`src/rtl/link_trainer.sv`:
```
// Lane bring-up: aligner reset, 5/A training pattern, timeout/retry search, verify, hold, then payload.
// Macro LINK_TRAINER_RETRAIN_EN: loss of link retrains from RST instead of flagging and staying linked.
module link_trainer #(
    parameter int w           = 128,
    parameter int TIMEOUT     = 1024,
    parameter int MAX_RETRY   = 4,
    parameter int VERIFY_N    = 8,
    parameter int HOLD_CYCLES = 16,
    parameter int ERR_MAX     = 4,
    localparam int RW         = $clog2(MAX_RETRY + 1)
) (
    input  logic          clock,
    input  logic          reset,
    input  logic          start,
    input  logic          align_aligned,
    input  logic [w-1:0]  rx_data,
    input  logic          rx_err,
    input  logic [w-1:0]  tx_payload,
    output logic          align_rst_n,
    output logic [w-1:0]  tx_data,
    output logic          link_up,
    output logic          link_fail,
    output logic          link_err,
    output logic [RW-1:0] retry_cnt,
    output logic [2:0]    state
);
    localparam int TW = $clog2(TIMEOUT + 1);
    localparam int GW = $clog2(VERIFY_N + 1);
    localparam int HW = $clog2(HOLD_CYCLES + 1);
    localparam int EW = $clog2(ERR_MAX + 1);
    localparam logic [w-1:0] P5 = {(w/4){4'h5}};
    localparam logic [w-1:0] PA = {(w/4){4'ha}};

    typedef enum logic [2:0] {
        S_IDLE = 3'd0, S_RST = 3'd1, S_SEARCH = 3'd2, S_VERIFY = 3'd3,
        S_HOLD = 3'd4, S_LINKED = 3'd5, S_FAIL = 3'd6
    } state_t;

    state_t        state_q, state_d;
    logic [1:0]    rst_cnt_q, rst_cnt_d;
    logic [TW-1:0] timer_q, timer_d;
    logic [RW-1:0] retry_q, retry_d, retry_inc;
    logic [GW-1:0] good_q, good_d;
    logic [w-1:0]  prev_q, prev_d;
    logic [HW-1:0] hold_q, hold_d;
    logic [7:0]    win_q, win_d;
    logic [EW-1:0] err_q, err_d;
    logic          phase_q, phase_d;
    logic [w-1:0]  tx_q, tx_d;
    logic          align_rst_n_q, align_rst_n_d;
    logic          link_up_q, link_up_d;
    logic          link_fail_q, link_fail_d;
    logic          link_err_q, link_err_d;
    logic          good_word, enter_rst;

    // The first verify word is compared against a cleared prev_q, so either pattern word counts.
    assign good_word = ((rx_data == P5) || (rx_data == PA)) && (rx_data != prev_q);
    assign retry_inc = retry_q + 1'b1;

    always_comb begin
        state_d    = state_q;
        rst_cnt_d  = '0;
        timer_d    = timer_q;
        retry_d    = retry_q;
        good_d     = '0;
        prev_d     = '0;
        hold_d     = '0;
        win_d      = '0;
        err_d      = '0;
        link_err_d = link_err_q;
        case (state_q)
            S_IDLE, S_FAIL: begin
                if (start) begin
                    state_d    = S_RST;
                    retry_d    = '0;
                    link_err_d = 1'b0;
                end
            end
            S_RST: begin
                rst_cnt_d = rst_cnt_q + 1'b1;
                timer_d   = '0;
                if (rst_cnt_q == 2'd3) state_d = S_SEARCH;
            end
            S_SEARCH, S_VERIFY: begin
                timer_d = timer_q + 1'b1;
                if (state_q == S_VERIFY) begin
                    prev_d = rx_data;
                    good_d = good_word ? good_q + 1'b1 : '0;
                end
                if (timer_q == TW'(TIMEOUT - 1)) begin
                    timer_d = '0;
                    good_d  = '0;
                    retry_d = retry_inc;
                    state_d = (retry_inc == RW'(MAX_RETRY)) ? S_FAIL : S_RST;
                end else if (state_q == S_SEARCH && align_aligned) begin
                    state_d = S_VERIFY;
                end else if (state_q == S_VERIFY && good_d == GW'(VERIFY_N)) begin
                    state_d = S_HOLD;
                end
            end
            S_HOLD: begin
                hold_d = hold_q + 1'b1;
                if (hold_q == HW'(HOLD_CYCLES - 1)) state_d = S_LINKED;
            end
            S_LINKED: begin
                win_d = win_q + 1'b1;
                // A pulse landing on the wrap edge belongs to the new window.
                if (win_q == 8'hff)
                    err_d = rx_err ? EW'(1) : '0;
                else if (rx_err && err_q != EW'(ERR_MAX))
                    err_d = err_q + 1'b1;
                else
                    err_d = err_q;
                if (err_d == EW'(ERR_MAX)) begin
                    link_err_d = 1'b1;
`ifdef LINK_TRAINER_RETRAIN_EN
                    retry_d = '0;
                    err_d   = '0;
                    state_d = S_RST;
`endif
                end
            end
            default: state_d = S_IDLE;
        endcase
    end

    assign enter_rst = (state_d == S_RST) && (state_q != S_RST);

    always_comb begin
        tx_d          = '0;
        phase_d       = phase_q;
        align_rst_n_d = !(state_d inside {S_IDLE, S_RST, S_FAIL});
        link_up_d     = (state_d == S_LINKED);
        link_fail_d   = (state_d == S_FAIL);
        case (state_d)
            S_RST, S_SEARCH, S_VERIFY, S_HOLD: begin
                if (enter_rst) begin
                    tx_d    = P5;
                    phase_d = 1'b1;
                end else begin
                    tx_d    = phase_q ? PA : P5;
                    phase_d = ~phase_q;
                end
            end
            S_LINKED: tx_d = tx_payload;
            default:  tx_d = '0;
        endcase
    end

    always_ff @(posedge clock) begin
        if (!reset) begin
            state_q       <= S_IDLE;
            rst_cnt_q     <= '0;
            timer_q       <= '0;
            retry_q       <= '0;
            good_q        <= '0;
            prev_q        <= '0;
            hold_q        <= '0;
            win_q         <= '0;
            err_q         <= '0;
            phase_q       <= 1'b0;
            tx_q          <= '0;
            align_rst_n_q <= 1'b0;
            link_up_q     <= 1'b0;
            link_fail_q   <= 1'b0;
            link_err_q    <= 1'b0;
        end else begin
            state_q       <= state_d;
            rst_cnt_q     <= rst_cnt_d;
            timer_q       <= timer_d;
            retry_q       <= retry_d;
            good_q        <= good_d;
            prev_q        <= prev_d;
            hold_q        <= hold_d;
            win_q         <= win_d;
            err_q         <= err_d;
            phase_q       <= phase_d;
            tx_q          <= tx_d;
            align_rst_n_q <= align_rst_n_d;
            link_up_q     <= link_up_d;
            link_fail_q   <= link_fail_d;
            link_err_q    <= link_err_d;
        end
    end

    assign align_rst_n = align_rst_n_q;
    assign tx_data     = tx_q;
    assign link_up     = link_up_q;
    assign link_fail   = link_fail_q;
    assign link_err    = link_err_q;
    assign retry_cnt   = retry_q;
    assign state       = state_q;
endmodule

```
`config.mk`:
```
export PLATFORM = ihp-sg13g2
export DESIGN_NAME = link_trainer
export DESIGN_NICKNAME = d
export VERILOG_FILES = /design/src/rtl/link_trainer.sv
export SDC_FILE = /design/constraint.sdc
export NUM_CORES = 1
export LEC_CHECK = 0
export BUFFER_PORTS_ARGS = -buffer_cell sg13g2_buf_2
export CORE_MARGIN = 20
export CORE_UTILIZATION = 35
export CTS_CLUSTER_SIZE = 7
export DETAILED_ROUTE_END_ITERATION = 6
export SLEW_MARGIN = 15
export SYNTH_ARGS = -nofsm -noshare
export SYNTH_HDL_FRONTEND = slang
export SYNTH_SLANG_ARGS = --single-unit
```
`constraint.sdc`:
```
create_clock -name clock -period 1.3 [get_ports clock]
set_input_delay 0.13 -clock clock [delete_from_list [all_inputs] [get_ports clock]]
set_output_delay 0.13 -clock clock [all_outputs]
set_load 0.05 [all_outputs]
```
==> impl_metrics.tcl <==
set metrics [dict create \
    synth-seq-cells 300 \
    cp_data_required_time_ps 1500 \
    rsz0062_at_grt "yes" \
    drt-initial-drc-count 673 \
    taps 0 \
    yosys.area_share.xor_xnor_pct 8.648 \
    tightest_slew_ps 317.7 \
    max-vdd-ir-drop_uv 8641 \
    ys_types 39 \
    core-area_mm2 0.06886 \
    die-width_um 304.6 \
    overflow 0 \
    maxSlewHeadroom_pct 87.33 \
    cts.sinks 300 \
    violations "setup timing" \
    cp_num_buf_inv 2 \
    metal3_length_mm 28.38 \
    place_area_mm2 0.03238 \
    drt-wirelength-per-cell_um 29.95 \
    setup_viol 149 \
    drc 0 \
    hold_viol 0 \
    synthToLayoutAreaGrowth_pct 63.18 \
    postSynthAreaPerCell_um2 20.09 \
    synth_warnings 1 \
    path_clk_slew_ps 30 \
    maxCapViolCount 0 \
    rows 69 \
    yosys.area_share.simple_pct 19.45 \
    drive_gt1_share_pct 29.28 \
    synth_comb_area_leader "simple AND/OR/NAND/NOR gates" \
    critical_path_class "reg -> reg" \
    ys.flop_type "dfrbpq_1" \
    grt_pass1_wl_mm 102.4 \
    track_usage_pct 9.769 \
    drv_fanout 0 \
    via_per_inst 5.184 \
    start_util_pct 35.59 \
    ctsLongestPathBuffers 3 \
    place_hpwl_mm 54.18 \
    num_antenna_cells 0 \
    fmax_mhz 626.5 \
    crit_fanout 4 \
    power.total_mw 24.27 \
    synth_compound_area_share_pct 7.639 \
    arrival_ps 1800 \
    syn_area_mm2 0.02451 \
    synth_top_cell_by_area "dfrbpq_1" \
    drv_slew 0 \
    yosys-top-cells-area "dfrbpq_1 60%, xor2_1 8.2%, and2_1 5.8%" \
    htree_levels 3 \
    period_share_pct 122.8 \
    place.gp.congestion 0.5360 \
    io_buffers 398 \
    muxShareOfSynthArea_pct 0.07404 \
    worst_path_most_repeated_cell "nor4_2" \
    final_nets 2693 \
    grt_max_degree 9 \
    fin_crit_ps 1596 \
    cpMaxStageDelayCell "a22oi_1" \
    clock_latency_ps 340 \
    first_pass_iters 4 \
    skew_ps 13.87 \
    wl_metal4_mm 2.852 \
    num_io_pins 399 \
    fillCellCount 3469 \
    die_area_mm2 0.09278 \
    synthCells 1220 \
    die_h_um 304.6 \
    vias 12675 \
    yosysTopAreaCellShare_pct 59.97 \
    cp_cell_sequence "xor2_1 -> nor4_2 -> nand4_1 -> buf_2 -> nor4_2 -> a22oi_1 -> buf_8 -> a21o_1 -> a21oi_2" \
    p_leak_nw 2165 \
    hp-class "in -> reg" \
    fin_area_mm2 0.03999 \
    wl_metal2_mm 42.00 \
    layout_setup_ws_ps -296.3 \
    cts_buffers 52 \
    cts_tree "done" \
    fin_util_pct 58.07 \
    startpoint_type "flip-flop" \
    grt_antenna_before_repair 0 \
    status "finished with violations" \
    power_density_mw_per_mm2 606.8 \
    root_buffer "buf_8" \
    crit_family "simple AND/OR/NAND/NOR gates" \
    ys_seq_area_share_pct 59.97 \
    antenna_left 0 \
    grt_pass1_vias 12961 \
    slowest_delay_ps 210 \
    wl_mm 73.23 \
    finalSetupTns_ps -23450 \
    end_kind "flip-flop" \
]
==> Yosys cell counts (10+ instances only) <==
master,count
nand3_1,14
nand4_1,43
nand2_1,94
a21oi_1,76
a21o_1,69
nor2b_1,53
o21ai_1,15
xor2_1,138
a22oi_1,13
and2_1,156
nor2_1,70
inv_1,10
dfrbpq_1,300
buf_2,32
nor4_1,45
==> where the power goes <==
group / internal (mW) / switching (mW)
combinational: 1.23 / 1.27
sequential: 12.8 / 0.0556
clock: 5.92 / 3.00
==> per-stage QoR <==
stage	cells	setup WS, ps	hold WS (ps)
2_1_floorplan	1519	-103.8	216.5
3_3_place_gp	2172	-513.7	281.0
3_5_place_dp	2174	-485.9	296.5
4_1_cts	2429	-278.3	5.315
5_1_grt	2445	-401.1	0.8392
6_report	2445	-296.3	31.23
==> metal layers <==
layer	global-route usage, %	share of wire (%)
Metal3	14.03	39
Metal4	0.4170	3.9
Metal5	0	0
Metal2	25.93	57
==> cell families after synthesis <==
family,count (synthesis)
multiplexers,1
buffers and inverters,75
flip-flops,300
other,1
AO/OA/AOI/OAI,175
XOR/XNOR,146
AND/OR/NAND/NOR,522
==> layout make-up <==
cell class	instances	area, um^2	area share [%]
multi-input combinational	844	9346	23.37
sequential	300	14710	36.78
clock inverter	1	5.443	0.01361
timing repair buffer	922	11230	28.07
clock buffer	66	2455	6.139
inverter	12	68.95	0.1724
tie	300	2177	5.445
==> worst paths after layout <==
check | cells past startpoint | to | from | slack, ps
worst max-delay path | 9 | state[0]$_SDFF_PN0_ | prev_q[123]$_SDFF_PN0_ | -300
worst min-delay path | 3 | prev_q[58]$_SDFF_PN0_ | rx_data[58] | 30
worst max register to register | 9 | state[0]$_SDFF_PN0_ | prev_q[123]$_SDFF_PN0_ | -300
worst min register to register | 1 | good_q[0]$_SDFF_PP0_ | good_q[0]$_SDFF_PP0_ | 300
==> cells in the final DEF (no fill, tap or decap), drive strengths merged <==
cell type / instances
buf: 805
tiehi: 300
dfrbpq: 300
dlygate4sd3: 183
and2: 157
xor2: 138
nand2: 96
a21oi: 77
nor2: 71
a21o: 69
nor2b: 53
nor4: 53
nand4: 43
o21ai: 15
nand3: 14
a22oi: 13
inv: 13
xnor2: 8
nand2b: 8
nor3: 8
or2: 6
and4: 4
and3: 4
nand3b: 2
or4: 2
or3: 1
mux2: 1
a221oi: 1
==> state kept, by name, indices dropped and copies added (netlist names), 2 cells and up <==
signal     count
retry_cnt      3
prev_q       128
win_q          8
timer_q       11
rst_cnt_q      2
tx_data      128
err_q          3
hold_q         5
state          3
good_q         4
==> timing repair <==
item	in CTS	in global routing
endpoints found under the setup margin	189	255
hold buffers	178	5
setup buffers	12	17
pin swaps	30	28
gates resized for setup	110	123
hold endpoints to repair	178	5
==> tightest hold or removal path, delay by kind of cell <==
kind | cells | cell delay (ps)
buffers and inverters | 2 | 150
AND/OR/NAND/NOR | 1 | 60
Power figures use the tool's default switching activity.
